### src/rtl/degamma_pkg.sv
// Shared types, default sizes and the identity-ramp helper for the degamma LUT controller.
package degamma_pkg;

    localparam int AW_DEF = 10;
    localparam int DW_DEF = 12;

    typedef enum logic [1:0] {
        ST_INIT = 2'd0,
        ST_IDLE = 2'd1,
        ST_PEND = 2'd2,
        ST_COPY = 2'd3
    } state_t;

    // Entry value of the identity ramp: bank index is dropped, index is scaled to full DW range.
    function automatic logic [31:0] identity_entry(input logic [31:0] addr,
                                                   input int aw,
                                                   input int dw);
        logic [31:0] mask;
        mask = (32'd1 << aw) - 32'd1;
        return (addr & mask) << (dw - aw);
    endfunction

endpackage

### src/rtl/degamma_lut_addr_gen.sv
// Loadable up-counter that walks LUT indices for the identity fill and the bank copy.
module degamma_lut_addr_gen
    import degamma_pkg::*;
#(
    parameter int W = AW_DEF + 1
) (
    input  logic         clk,
    input  logic         rst,
    input  logic         start,
    input  logic         adv,
    input  logic [W-1:0] count_max,
    output logic [W-1:0] addr,
    output logic         last
);

    logic [W-1:0] cnt_q, cnt_d;

    // start restarts the walk at 0 in the same cycle it is asserted
    always_comb begin
        addr  = start ? '0 : cnt_q;
        last  = (addr == count_max);
        cnt_d = cnt_q;
        if (start || adv) begin
            cnt_d = last ? '0 : addr + W'(1);
        end
    end

    always_ff @(posedge clk) begin
        if (rst) begin
            cnt_q <= '0;
        end else begin
            cnt_q <= cnt_d;
        end
    end

endmodule

### src/rtl/degamma_lut_ctrl.sv
// Double-buffered degamma LUT controller: identity fill, shadow-bank host writes, frame-aligned swap.
// Optional post-swap shadow refresh is built when DEGAMMA_LUT_COPY_EN is defined.
//
// state   | meaning
// INIT    | identity ramp written into both banks
// IDLE    | host writes accepted into the shadow bank
// PEND    | commit armed, waiting for frame_end to swap
// COPY    | new active bank mirrored into the new shadow bank
module degamma_lut_ctrl
    import degamma_pkg::*;
#(
    parameter int AW = AW_DEF,
    parameter int DW = DW_DEF
) (
    input  logic          clk,
    input  logic          rst,
    input  logic          frame_end,
    input  logic          cfg_valid,
    output logic          cfg_ready,
    input  logic [AW-1:0] cfg_addr,
    input  logic [DW-1:0] cfg_data,
    input  logic          commit_req,
    output logic          commit_pending,
    output logic          commit_done,
    output logic          init_done,
    output logic          act_bank,
    output logic          lut_we,
    output logic [AW:0]   lut_waddr,
    output logic [DW-1:0] lut_wdata,
    output logic          lut_re,
    output logic [AW:0]   lut_raddr,
    input  logic [DW-1:0] lut_rdata
);

    localparam logic [AW:0] INIT_MAX = '1;
    localparam logic [AW:0] COPY_MAX = {1'b0, {AW{1'b1}}};

    state_t        state_q, state_d;
    logic          act_bank_q, act_bank_d;
    logic          cfg_ready_q, cfg_ready_d;
    logic          commit_pending_q, commit_pending_d;
    logic          commit_done_q, commit_done_d;
    logic          init_done_q, init_done_d;
    logic          lut_we_q, lut_we_d;
    logic [AW:0]   lut_waddr_q, lut_waddr_d;
    logic [DW-1:0] lut_wdata_q, lut_wdata_d;

    logic          gen_start, gen_adv, gen_last;
    logic [AW:0]   gen_max, gen_addr;

`ifdef DEGAMMA_LUT_COPY_EN
    logic          lut_re_q, lut_re_d;
    logic [AW:0]   lut_raddr_q, lut_raddr_d;
    logic          rd_busy_q, rd_busy_d;
    logic          rd_vld_q, rd_vld_d;
    logic [AW-1:0] rd_idx_q, rd_idx_d;
    logic          sticky_q, sticky_d;
`else
    logic          rdata_unused;
    assign rdata_unused = ^lut_rdata;
`endif

    degamma_lut_addr_gen #(.W(AW + 1)) u_addr_gen (
        .clk       (clk),
        .rst       (rst),
        .start     (gen_start),
        .adv       (gen_adv),
        .count_max (gen_max),
        .addr      (gen_addr),
        .last      (gen_last)
    );

    always_comb begin
        state_d       = state_q;
        act_bank_d    = act_bank_q;
        commit_done_d = 1'b0;
        init_done_d   = init_done_q;
        lut_we_d      = 1'b0;
        lut_waddr_d   = lut_waddr_q;
        lut_wdata_d   = lut_wdata_q;
        gen_start     = 1'b0;
        gen_adv       = 1'b0;
        gen_max       = (state_q == ST_INIT) ? INIT_MAX : COPY_MAX;
`ifdef DEGAMMA_LUT_COPY_EN
        lut_re_d      = 1'b0;
        lut_raddr_d   = lut_raddr_q;
        rd_busy_d     = rd_busy_q;
        rd_vld_d      = lut_re_q;
        rd_idx_d      = lut_raddr_q[AW-1:0];
        sticky_d      = sticky_q;
`endif
        case (state_q)
            ST_INIT: begin
                gen_adv     = 1'b1;
                lut_we_d    = 1'b1;
                lut_waddr_d = gen_addr;
                lut_wdata_d = DW'(identity_entry(32'(gen_addr), AW, DW));
                if (gen_last) state_d = ST_IDLE;
            end
            ST_IDLE: begin
                init_done_d = 1'b1;
                if (cfg_valid && cfg_ready_q) begin
                    lut_we_d    = 1'b1;
                    lut_waddr_d = {~act_bank_q, cfg_addr};
                    lut_wdata_d = cfg_data;
                end
                if (commit_req) state_d = ST_PEND;
            end
            ST_PEND: begin
                if (frame_end) begin
                    act_bank_d    = ~act_bank_q;
                    commit_done_d = 1'b1;
`ifdef DEGAMMA_LUT_COPY_EN
                    // first read is issued on the swap edge so COPY spans exactly 2^AW+2 cycles
                    state_d     = ST_COPY;
                    gen_start   = 1'b1;
                    lut_re_d    = 1'b1;
                    lut_raddr_d = {act_bank_d, gen_addr[AW-1:0]};
                    rd_busy_d   = ~gen_last;
`else
                    state_d     = ST_IDLE;
`endif
                end
            end
            ST_COPY: begin
`ifdef DEGAMMA_LUT_COPY_EN
                if (rd_busy_q) begin
                    gen_adv     = 1'b1;
                    lut_re_d    = 1'b1;
                    lut_raddr_d = {act_bank_q, gen_addr[AW-1:0]};
                    rd_busy_d   = ~gen_last;
                end
                if (rd_vld_q) begin
                    lut_we_d    = 1'b1;
                    lut_waddr_d = {~act_bank_q, rd_idx_q};
                    lut_wdata_d = lut_rdata;
                end
                if (commit_req) sticky_d = 1'b1;
                if (!rd_busy_q && !lut_re_q && !rd_vld_q) begin
                    state_d  = (sticky_q || commit_req) ? ST_PEND : ST_IDLE;
                    sticky_d = 1'b0;
                end
`else
                state_d = ST_IDLE;
`endif
            end
            default: state_d = ST_INIT;
        endcase
        cfg_ready_d      = (state_d == ST_IDLE) && (state_q != ST_INIT);
        commit_pending_d = (state_d == ST_PEND);
    end

    always_ff @(posedge clk) begin
        if (rst) begin
            state_q          <= ST_INIT;
            act_bank_q       <= 1'b0;
            cfg_ready_q      <= 1'b0;
            commit_pending_q <= 1'b0;
            commit_done_q    <= 1'b0;
            init_done_q      <= 1'b0;
            lut_we_q         <= 1'b0;
            lut_waddr_q      <= '0;
            lut_wdata_q      <= '0;
`ifdef DEGAMMA_LUT_COPY_EN
            lut_re_q         <= 1'b0;
            lut_raddr_q      <= '0;
            rd_busy_q        <= 1'b0;
            rd_vld_q         <= 1'b0;
            rd_idx_q         <= '0;
            sticky_q         <= 1'b0;
`endif
        end else begin
            state_q          <= state_d;
            act_bank_q       <= act_bank_d;
            cfg_ready_q      <= cfg_ready_d;
            commit_pending_q <= commit_pending_d;
            commit_done_q    <= commit_done_d;
            init_done_q      <= init_done_d;
            lut_we_q         <= lut_we_d;
            lut_waddr_q      <= lut_waddr_d;
            lut_wdata_q      <= lut_wdata_d;
`ifdef DEGAMMA_LUT_COPY_EN
            lut_re_q         <= lut_re_d;
            lut_raddr_q      <= lut_raddr_d;
            rd_busy_q        <= rd_busy_d;
            rd_vld_q         <= rd_vld_d;
            rd_idx_q         <= rd_idx_d;
            sticky_q         <= sticky_d;
`endif
        end
    end

    assign cfg_ready      = cfg_ready_q;
    assign commit_pending = commit_pending_q;
    assign commit_done    = commit_done_q;
    assign init_done      = init_done_q;
    assign act_bank       = act_bank_q;
    assign lut_we         = lut_we_q;
    assign lut_waddr      = lut_waddr_q;
    assign lut_wdata      = lut_wdata_q;
`ifdef DEGAMMA_LUT_COPY_EN
    assign lut_re         = lut_re_q;
    assign lut_raddr      = lut_raddr_q;
`else
    assign lut_re         = 1'b0;
    assign lut_raddr      = '0;
`endif

endmodule
### config.mk
export PLATFORM = ihp-sg13g2
export DESIGN_NAME = degamma_lut_ctrl
export DESIGN_NICKNAME = d
export VERILOG_FILES = /design/src/rtl/degamma_pkg.sv /design/src/rtl/degamma_lut_addr_gen.sv /design/src/rtl/degamma_lut_ctrl.sv
export SDC_FILE = /design/constraint.sdc
export NUM_CORES = 1
export LEC_CHECK = 0
export BUFFER_PORTS_ARGS = -buffer_cell sg13g2_buf_2
export CORE_UTILIZATION = 56
export CTS_BUF_LIST = sg13g2_buf_2
export CTS_CLUSTER_SIZE = 4
export DETAILED_ROUTE_END_ITERATION = 6
export GPL_TIMING_DRIVEN = 0
export PLACE_DENSITY_LB_ADDON = 0.1
export SLEW_MARGIN = 5
export SYNTH_ARGS = -nofsm -noshare
export SYNTH_HDL_FRONTEND = slang
export SYNTH_SLANG_ARGS = --single-unit
export TNS_END_PERCENT = 30
### constraint.sdc
create_clock -name clk -period 2.48 [get_ports clk]
set_input_delay 0.496 -clock clk [delete_from_list [all_inputs] [get_ports clk]]
set_output_delay 0.496 -clock clk [all_outputs]
set_load 0.03 [all_outputs]
==> impl.org, run 1 <==
** Min path
- Worst hold path type :: register to register

** Yosys
- For this run, the number of Yosys warnings is 1.
- Mapped cell area :: 3810 µm²
- After synthesis, the mean cell area works out to 17.2 µm².
- After synthesis the netlist holds a flip-flop and latch count of 41.
- Synthesis handed over a netlist of 221 instances.
- Synth cell types :: 27
- Most used flip-flop cell after synthesis :: sg13g2_dfrbpq_1
- Sequential fraction of the synthesis area :: 52.8%

** Timing
- Setup violations, final :: 0
- Max-Slew Margin vs Limit :: 90.1%
- The hold violation count in the final report came to 0.
- Timing would allow up to 686 MHz.
- Worst Max-Slew Pin Slew :: 247 ps
- Worst clock skew :: 4.91 ps
- Dividing the final minimum period by the clock period gives 58.8%.
- Slew Limit Fails :: 0
- Final period demand of the worst path :: 1460 ps
- Pins over their fanout limit :: 0
- Setup slack after layout :: 1020 ps
- After routing, the total negative slack on setup checks comes to 0 ps.
- Setup repair after global routing left no endpoint under its margin.

** Floorplanning
- Core region area :: 6520 µm²
- Effective utilization at floorplan :: 58.4%
- The floorplan has 21 rows.
- Measured along the x axis, the die boundary spans 117 µm.
- Tap insertion was completed with 0 tapcells.
- I/O pin count :: 80
- Vert. Die Dim :: 117 µm
- Area enclosed by the die boundary :: 13800 µm²

** Routing
- DR DRC count :: 0
- The first routing iteration left 76 violations.
- Summed over all layers, the routed wires come to 7280 µm.
- Using the TritonRoute via totals, the vias-per-cell ratio works out to 4.71.
- Vias :: 1669
- 1st-pass router iterations :: 4
- Antenna Violating Nets Remaining :: 0
- After detailed routing, the average wire length per cell comes to 20.6 µm.

** Placement
- Post-placement setup slack :: 970 ps
- Port buffering added 54 buffers.
- Once detailed placement completed, the half-perimeter wirelength came to 5970 µm.
- RD Place Congestion :: 0.514

** Clock tree
- Clock tree from TritonCTS :: built
- The H-tree was split into 3 levels.
- Post-cts hold buffer count :: 0
- The tree is rooted in a sg13g2_buf_2.
- Clock latency of the later-clocked register in the worst-skew pair :: 260 ps
- The clock passes through at most 2 buffers.
- The number of clock buffers added by TritonCTS is 9.
- Total clock sinks :: 41
- In this run the post-CTS setup repair buffer count came out at 0.
- Gates resized during post-CTS repair numbered 0.
- Register clock-pin slew on the reported worst setup and hold paths :: 70 ps

** Setup path
- Cell breakdown of the critical path :: buf_8 > buf_1 > nor2b_1 > buf_4 > buf_8 > buf_1 > mux2_2 > nor2_1 > nor3_1
- Required @ worst endpoint :: 2620 ps
- On the worst path, the slowest cell contributes a delay of 230 ps.
- Kind of start point of the critical path :: register
- On the critical path, the stage with the largest delay is an instance of sg13g2_mux2_2.
- Crit path capture type :: register
- Data arrival time of the worst path :: 1600 ps
- In this run the worst path has a maximum fanout of 8.
- The setup path with the least slack is of type register to register.

** Global routing
- Entering global routing, the biggest net connects 9 pins.
- Total global routing overflow :: 0
- Number of antenna violations at the first check in global routing :: 0
- The number of global-route vias before repair is 1781.
- Global-route wire length before repair :: 11600 µm
- Global routing consumed, over all layers together, 7.70% of the routing resources.

** Power
- Across the VDD grid, the largest voltage drop is 1780 µV.
- Leak pwr :: 123 nW
- Dividing total power by cell area gives a power density of 247 nW/µm².

** Finish
- Diode insertion count for antenna repair :: 0
- Post-synthesis to final-layout area growth :: 28.0%
- The final layout contains 388 nets.
- Filler Cell Count :: 325
- Fraction of layout instances using a drive strength above 1 :: 20.6%

** Outcome
- Status :: complete, no violations

** Run
- Max-cap check violation count :: 0
==> path summary, 6_finish.rpt <==
path / startpoint / end / slack (ps) / cells after the start
setup / recovery: state_q[0]$_SDFF_PP0_ / lut_waddr[4]$_SDFFE_PP0P_ / 1020 / 9
setup reg to reg: state_q[0]$_SDFF_PP0_ / lut_waddr[4]$_SDFFE_PP0P_ / 1020 / 9
hold reg to reg: lut_waddr[2]$_SDFFE_PP0P_ / lut_waddr[2]$_SDFFE_PP0P_ / 320 / 2
hold / removal: lut_waddr[2]$_SDFFE_PP0P_ / lut_waddr[2]$_SDFFE_PP0P_ / 320 / 2
==> stage by stage <==
step                power, W  util [%]  area [µm²]  cells  hold slack [ps]
finish               0.00120      74.8        4870    354              318
global route         0.00125      74.8        4870    354              338
CTS                  0.00121      74.8        4870    354              321
detailed placement  0.000988      73.0        4750    338              302
global placement    0.000985      71.6        4670    326              287
floorplan           0.000962         -        4180    272              317
==> critical path, delay by kind of cell, from the launching register on <==
| kind | cells | cell delay, ps |
|---|---|---|
| AND/OR/NAND/NOR | 3 | 240 |
| flip-flops | 1 | 210 |
| buffers and inverters | 5 | 670 |
| multiplexers | 1 | 230 |
==> synth_stat cells, types with 2 or more instances <==
library cell      n  area, µm²
sg13g2_buf_1     19        138
sg13g2_nand4_1    2       21.8
sg13g2_mux2_2     2       39.9
sg13g2_buf_2      3       27.2
sg13g2_nor3_1    24        218
sg13g2_nand2_1    8       58.1
sg13g2_mux2_1    19        345
sg13g2_dfrbpq_1  41       2010
sg13g2_inv_1      3       16.3
sg13g2_xor2_1     4       58.1
sg13g2_nand3_1    3       27.2
sg13g2_nor2b_1    5       45.4
sg13g2_a22oi_1    2       21.7
sg13g2_a21o_1     2       25.4
sg13g2_buf_8      3       70.8
sg13g2_nor2_1    60        435
sg13g2_a21oi_1    3       27.2
sg13g2_or2_1      2       18.1
sg13g2_nor4_1     2       21.8
sg13g2_xnor2_1    7        102
==> cells by family after synthesis <==
logic type,after synthesis,share of synthesized area [%]
AOI/OAI and AO/OA,8,2.19
DFF,41,52.8
buffers and inverters,29,7.01
muxes,21,10.1
and+or+nand+nor,109,23.4
other,2,0.381
xor gates and xnor gates,11,4.19
==> cell type report <==
type	count	area [µm²]	area share, %
Buffer	26	250	5.14
Clock buffer	9	81.6	1.68
Inverter	3	16.3	0.335
Timing Repair Buffer	66	577	11.8
Clock inverter	7	38.1	0.782
Sequential cell	41	2010	41.2
Tie cell	53	385	7.89
Multi-Input combinational cell	149	1520	31.1
==> registers in the layout, summed over array words and instances (netlist names) <==
register / count
lut_we: 1
init_done: 1
cfg_ready: 1
state_q: 2
u_addr_gen.cnt_q: 11
act_bank: 1
commit_done: 1
lut_wdata: 12
lut_waddr: 11
==> cell usage in the layout (no fill, tap or decap), drive strengths merged <==
cell type	synthesis	routed
buf	26	101
xnor2	7	7
xor2	4	4
a21oi	3	3
nor4	3	3
tiehi	1	41
mux2	21	21
dfrbpq	41	41
nand3	3	3
nand2	8	8
and2	1	1
o21ai	1	1
or2	2	2
inv	3	10
tielo	1	12
nor3	24	24
a22oi	2	2
and3	1	1
nand4	2	2
a21o	2	2
nor2b	5	5
nor2	60	60
==> report_power, final <==
part / total, W / internal [W] / switching (W)
combinational: 0.0000690 / 0.0000265 / 0.0000425
sequential: 0.000903 / 0.000897 / 0.00000590
clock: 0.000230 / 0.0000802 / 0.000150
==> routing by layer <==
metal,wire [µm],GRT usage [%],part of all wire (%),vias up
Metal5,0,0,0,-
Metal4,98,0,1.3,0
Metal3,3240,12.0,45,15
Metal2,3940,19.7,54,700
Metal1,-,-,-,954
No activity file was read; power rests on OpenSTA's default activity.
==> inputs of run 2 (changes only) <==
Settings changed: CORE_UTILIZATION 56 to 47.
Clock period 2.48 ns to 1.3 ns, I/O delays scaled along.
==> impl.org, run 2 (synthesized netlist as in run 1, its figures left out) <==
** Outcome
- The run finished with clean final reports.

** Setup path
- The required time reported for the critical path endpoint came to 1460 ps (-1160 ps).
- The worst setup path is launched from a register.
- The slack of the worst reg-to-reg path was 100 ps (-920 ps).
- The critical path in this run is classified as register to register.
- Reg2reg end :: u_addr_gen.cnt_q[10]$_SDFFE_PP0P_
- Depth of the worst register-to-register path :: 6 (-3)
- The worst register-to-register path begins at state_q[0]$_SDFF_PP0_.
- Maximum net fanout on the critical path :: 8 (unchanged)
- The worst setup path is captured at a register.
- Data arrival time of the worst path :: 1350 ps (-250 ps)

** Timing
- The max-fanout violation count came to 0 (unchanged).
- Setup repair after global routing left no endpoint under its margin.
- The transition at the pin with the smallest max-transition slack is 246 ps (-1.32 ps).
- The achievable frequency came to 835 MHz (+22%).
- Worst clock skew :: 11.5 ps (+6.57 ps)
- The summed negative setup slack over all endpoints came to 0 ps (unchanged).
- Setup violations, final :: 0 (unchanged)
- Worst hold margin :: 151 ps (-167 ps)
- Slew Limit Fails :: 0 (unchanged)
- The ratio of final minimum period to clock period was 92.1% (+33 points).
- Final period demand of the worst path :: 1200 ps (-261 ps)
- Max-Slew Margin vs Limit :: 90.2% (about the same)
- The hold violation count in the final report was 0 (unchanged).

** Power
- The total internal power is 0.00191 W (+91%).
- Clock network fraction of total power :: 19.6% (+0.4 points)
- The total power is 0.00231 W (+92%).
- The combinational share of power came to 5.7% (about the same).
- The leakage power came to 201 nW (+64%).
- Maximum vdd drop :: 2920 µV (+64%)
- Switch Pwr :: 0.000391 W (+97%)
- The part of the total power dissipated in sequential elements is 74.7% (-0.4 points).
- Power per Cell Area :: 471 nW/µm² (+91%)
- Net switching fraction of the power :: 17.0% (+0.44 points)

** Min path
- For hold timing, the worst endpoint is cfg_ready$_SDFF_PP0_.
- Hold path startpoint :: rst
- The count of cells along the worst hold path was 2 (unchanged).
- In this run the worst hold path is classified as primary input to register.

** Clock tree
- Inserted Clock Buffers :: 9 (unchanged)
- The tree is rooted in a sg13g2_buf_2.
- Total clock sinks :: 41 (unchanged)
- Post-cts hold buffer count :: 0 (unchanged)
- Setup fix buffers added after clock tree synthesis :: 0 (unchanged)
- # resized after CTS :: 3 (+3)
- Clock tree from TritonCTS :: built
- The clock-pin slew of the registers on the worst-case setup and hold paths is 70 ps (about the same).
- The maximum level of the CTS H-tree was 3 (unchanged).
- Number of buffers on the longest clock path :: 2 (unchanged)
- The insertion delay to the later sink of the worst-skew pair came to 270 ps (about the same).

** Placement
- The count of buffers inserted at the top-level ports came to 54 (unchanged).
- The global placement routability congestion is 0.516 (+0.39%).
- The placed wire-length estimate came to 6200 µm (+3.8%).

** Routing
- DR DRC count :: 0 (unchanged)
- The overall via count from detail_route came to 1684 (+0.90%).
- Number of design-rule violations left by the first detailed-router iteration :: 37 (-51%)
- Post-detailed-route via-to-cell ratio :: 4.76 (+0.90%)
- Avg WL per Cell :: 21.4 µm (+4.1%)
- Antenna Violating Nets Remaining :: 0 (unchanged)
- 1st-pass router iterations :: 4 (unchanged)
- The wire length reported by the detailed router is 7580 µm (+4.1%).

** Finish
- Diode insertion count for antenna repair :: 0 (unchanged)
- Leaving out fill and tap cells, the most frequent cells in the layout are sg13g2_buf_2 (71), sg13g2_nor2_1 (60), sg13g2_dfrbpq_1 (41), sg13g2_tiehi (41), sg13g2_buf_1 (25).
- The final-stage net count was 388 (unchanged).
- The library cell used most frequently in the layout, excluding fill and tap cells, is sg13g2_buf_2.
- The share of final-layout standard cells stronger than drive strength 1 came to 22.3% (+1.7 points).
- The flip-flop count of the largest register, all copies and words added was 12 (unchanged).
- The count of filler cells inserted in the layout came to 420 (+29%).
- Compared with the post-synthesis result, the final layout area differs by 28.5%.

** Global routing
- The number of global-route vias before repair was 1798 (+0.95%).
- The global-route wire length before repair came to 11800 µm (+1.9%).
- The total global routing overflow came to 0 (unchanged).
- Number of antenna violations at the first check in global routing :: 0 (unchanged)
- The overall fraction of global-route tracks in use is 7.08% (-0.62 points).
- Largest net degree at the start of global routing :: 9 (unchanged)

** Floorplanning
- The count of pins on the block boundary is 80 (unchanged).
- The area of the die is 15600 µm² (+13%).
- The number of cell rows is 23 (+9.5%).
- Die X-Extent :: 125 µm (+6.4%)
- The area of the core is 7760 µm² (+19%).
- The initial standard-cell utilization of the core came to 49.0% (-9.4 points).
- Tap Count :: 0 (unchanged)
- The height of the die was 125 µm (+6.4%).

** Run
- Max-cap check violation count :: 0 (unchanged)
==> run 2: cell type report <==
| type | instances | area, µm² | area share (%) |
|---|---|---|---|
| multi-input combinational | 149 | 1520 | 31.0 |
| tie | 53 | 385 | 7.87 |
| inverter | 3 | 16.3 | 0.334 |
| buffer | 26 | 250 | 5.12 |
| sequential | 41 | 2010 | 41.1 |
| clock inverter | 7 | 38.1 | 0.779 |
| timing repair buffer | 66 | 593 | 12.1 |
| clock buffer | 9 | 81.6 | 1.67 |
==> run 2: critical path, cell delays in order (launching register included) <==
cell             delay [ps]
sg13g2_dfrbpq_1         200
sg13g2_buf_8             80
sg13g2_buf_2            110
sg13g2_or2_1            180
sg13g2_nor4_2           200
sg13g2_and2_1           160
sg13g2_mux2_1           160
==> run 2: metal layers <==
metal   wire, µm  GRT usage (%)  vias up
Metal5         0              0        -
Metal4        75              0        0
Metal3      3340           10.7       14
Metal2      4160           18.6      720
Metal1         -              -      950
==> run 2: worst max path at each step <==
stage,startpoint,to,slack (ps),depth (start not counted)
3_3_place_gp,cfg_valid,lut_waddr[7]$_SDFFE_PP0P_,140,7
3_5_place_dp,state_q[1]$_SDFF_PP0_,lut_wdata[9]$_SDFFE_PP0P_,-30,8
5_1_grt,state_q[0]$_SDFF_PP0_,lut_waddr[3]$_SDFFE_PP0P_,0.07,7
6_report,state_q[0]$_SDFF_PP0_,u_addr_gen.cnt_q[10]$_SDFFE_PP0P_,100,6
2_1_floorplan,state_q[1]$_SDFF_PP0_,u_addr_gen.cnt_q[10]$_SDFFE_PP0P_,260,4
4_1_cts,state_q[0]$_SDFF_PP0_,lut_wdata[10]$_SDFFE_PP0P_,10,8
==> run 2: power groups by stage <==
stage	logic (W)	clock network, W	registers (W)
finish	0.000130	0.000452	0.00172
global route	0.000145	0.000524	0.00172
CTS	0.000128	0.000467	0.00172
detailed placement	0.000127	0	0.00176
global placement	0.000124	0	0.00176
floorplan	0.0000728	0	0.00176
==> run 2: metrics by stage <==
stage	instances	area, µm²	worst slack [ps]	utilization (%)
5_1_grt	354	4890	0.0714	63.0
4_1_cts	354	4880	9.97	62.9
2_1_floorplan	272	4180	260	-
3_3_place_gp	326	4670	142	60.1
6_report	354	4890	103	63.0
3_5_place_dp	338	4750	-32.9	61.2
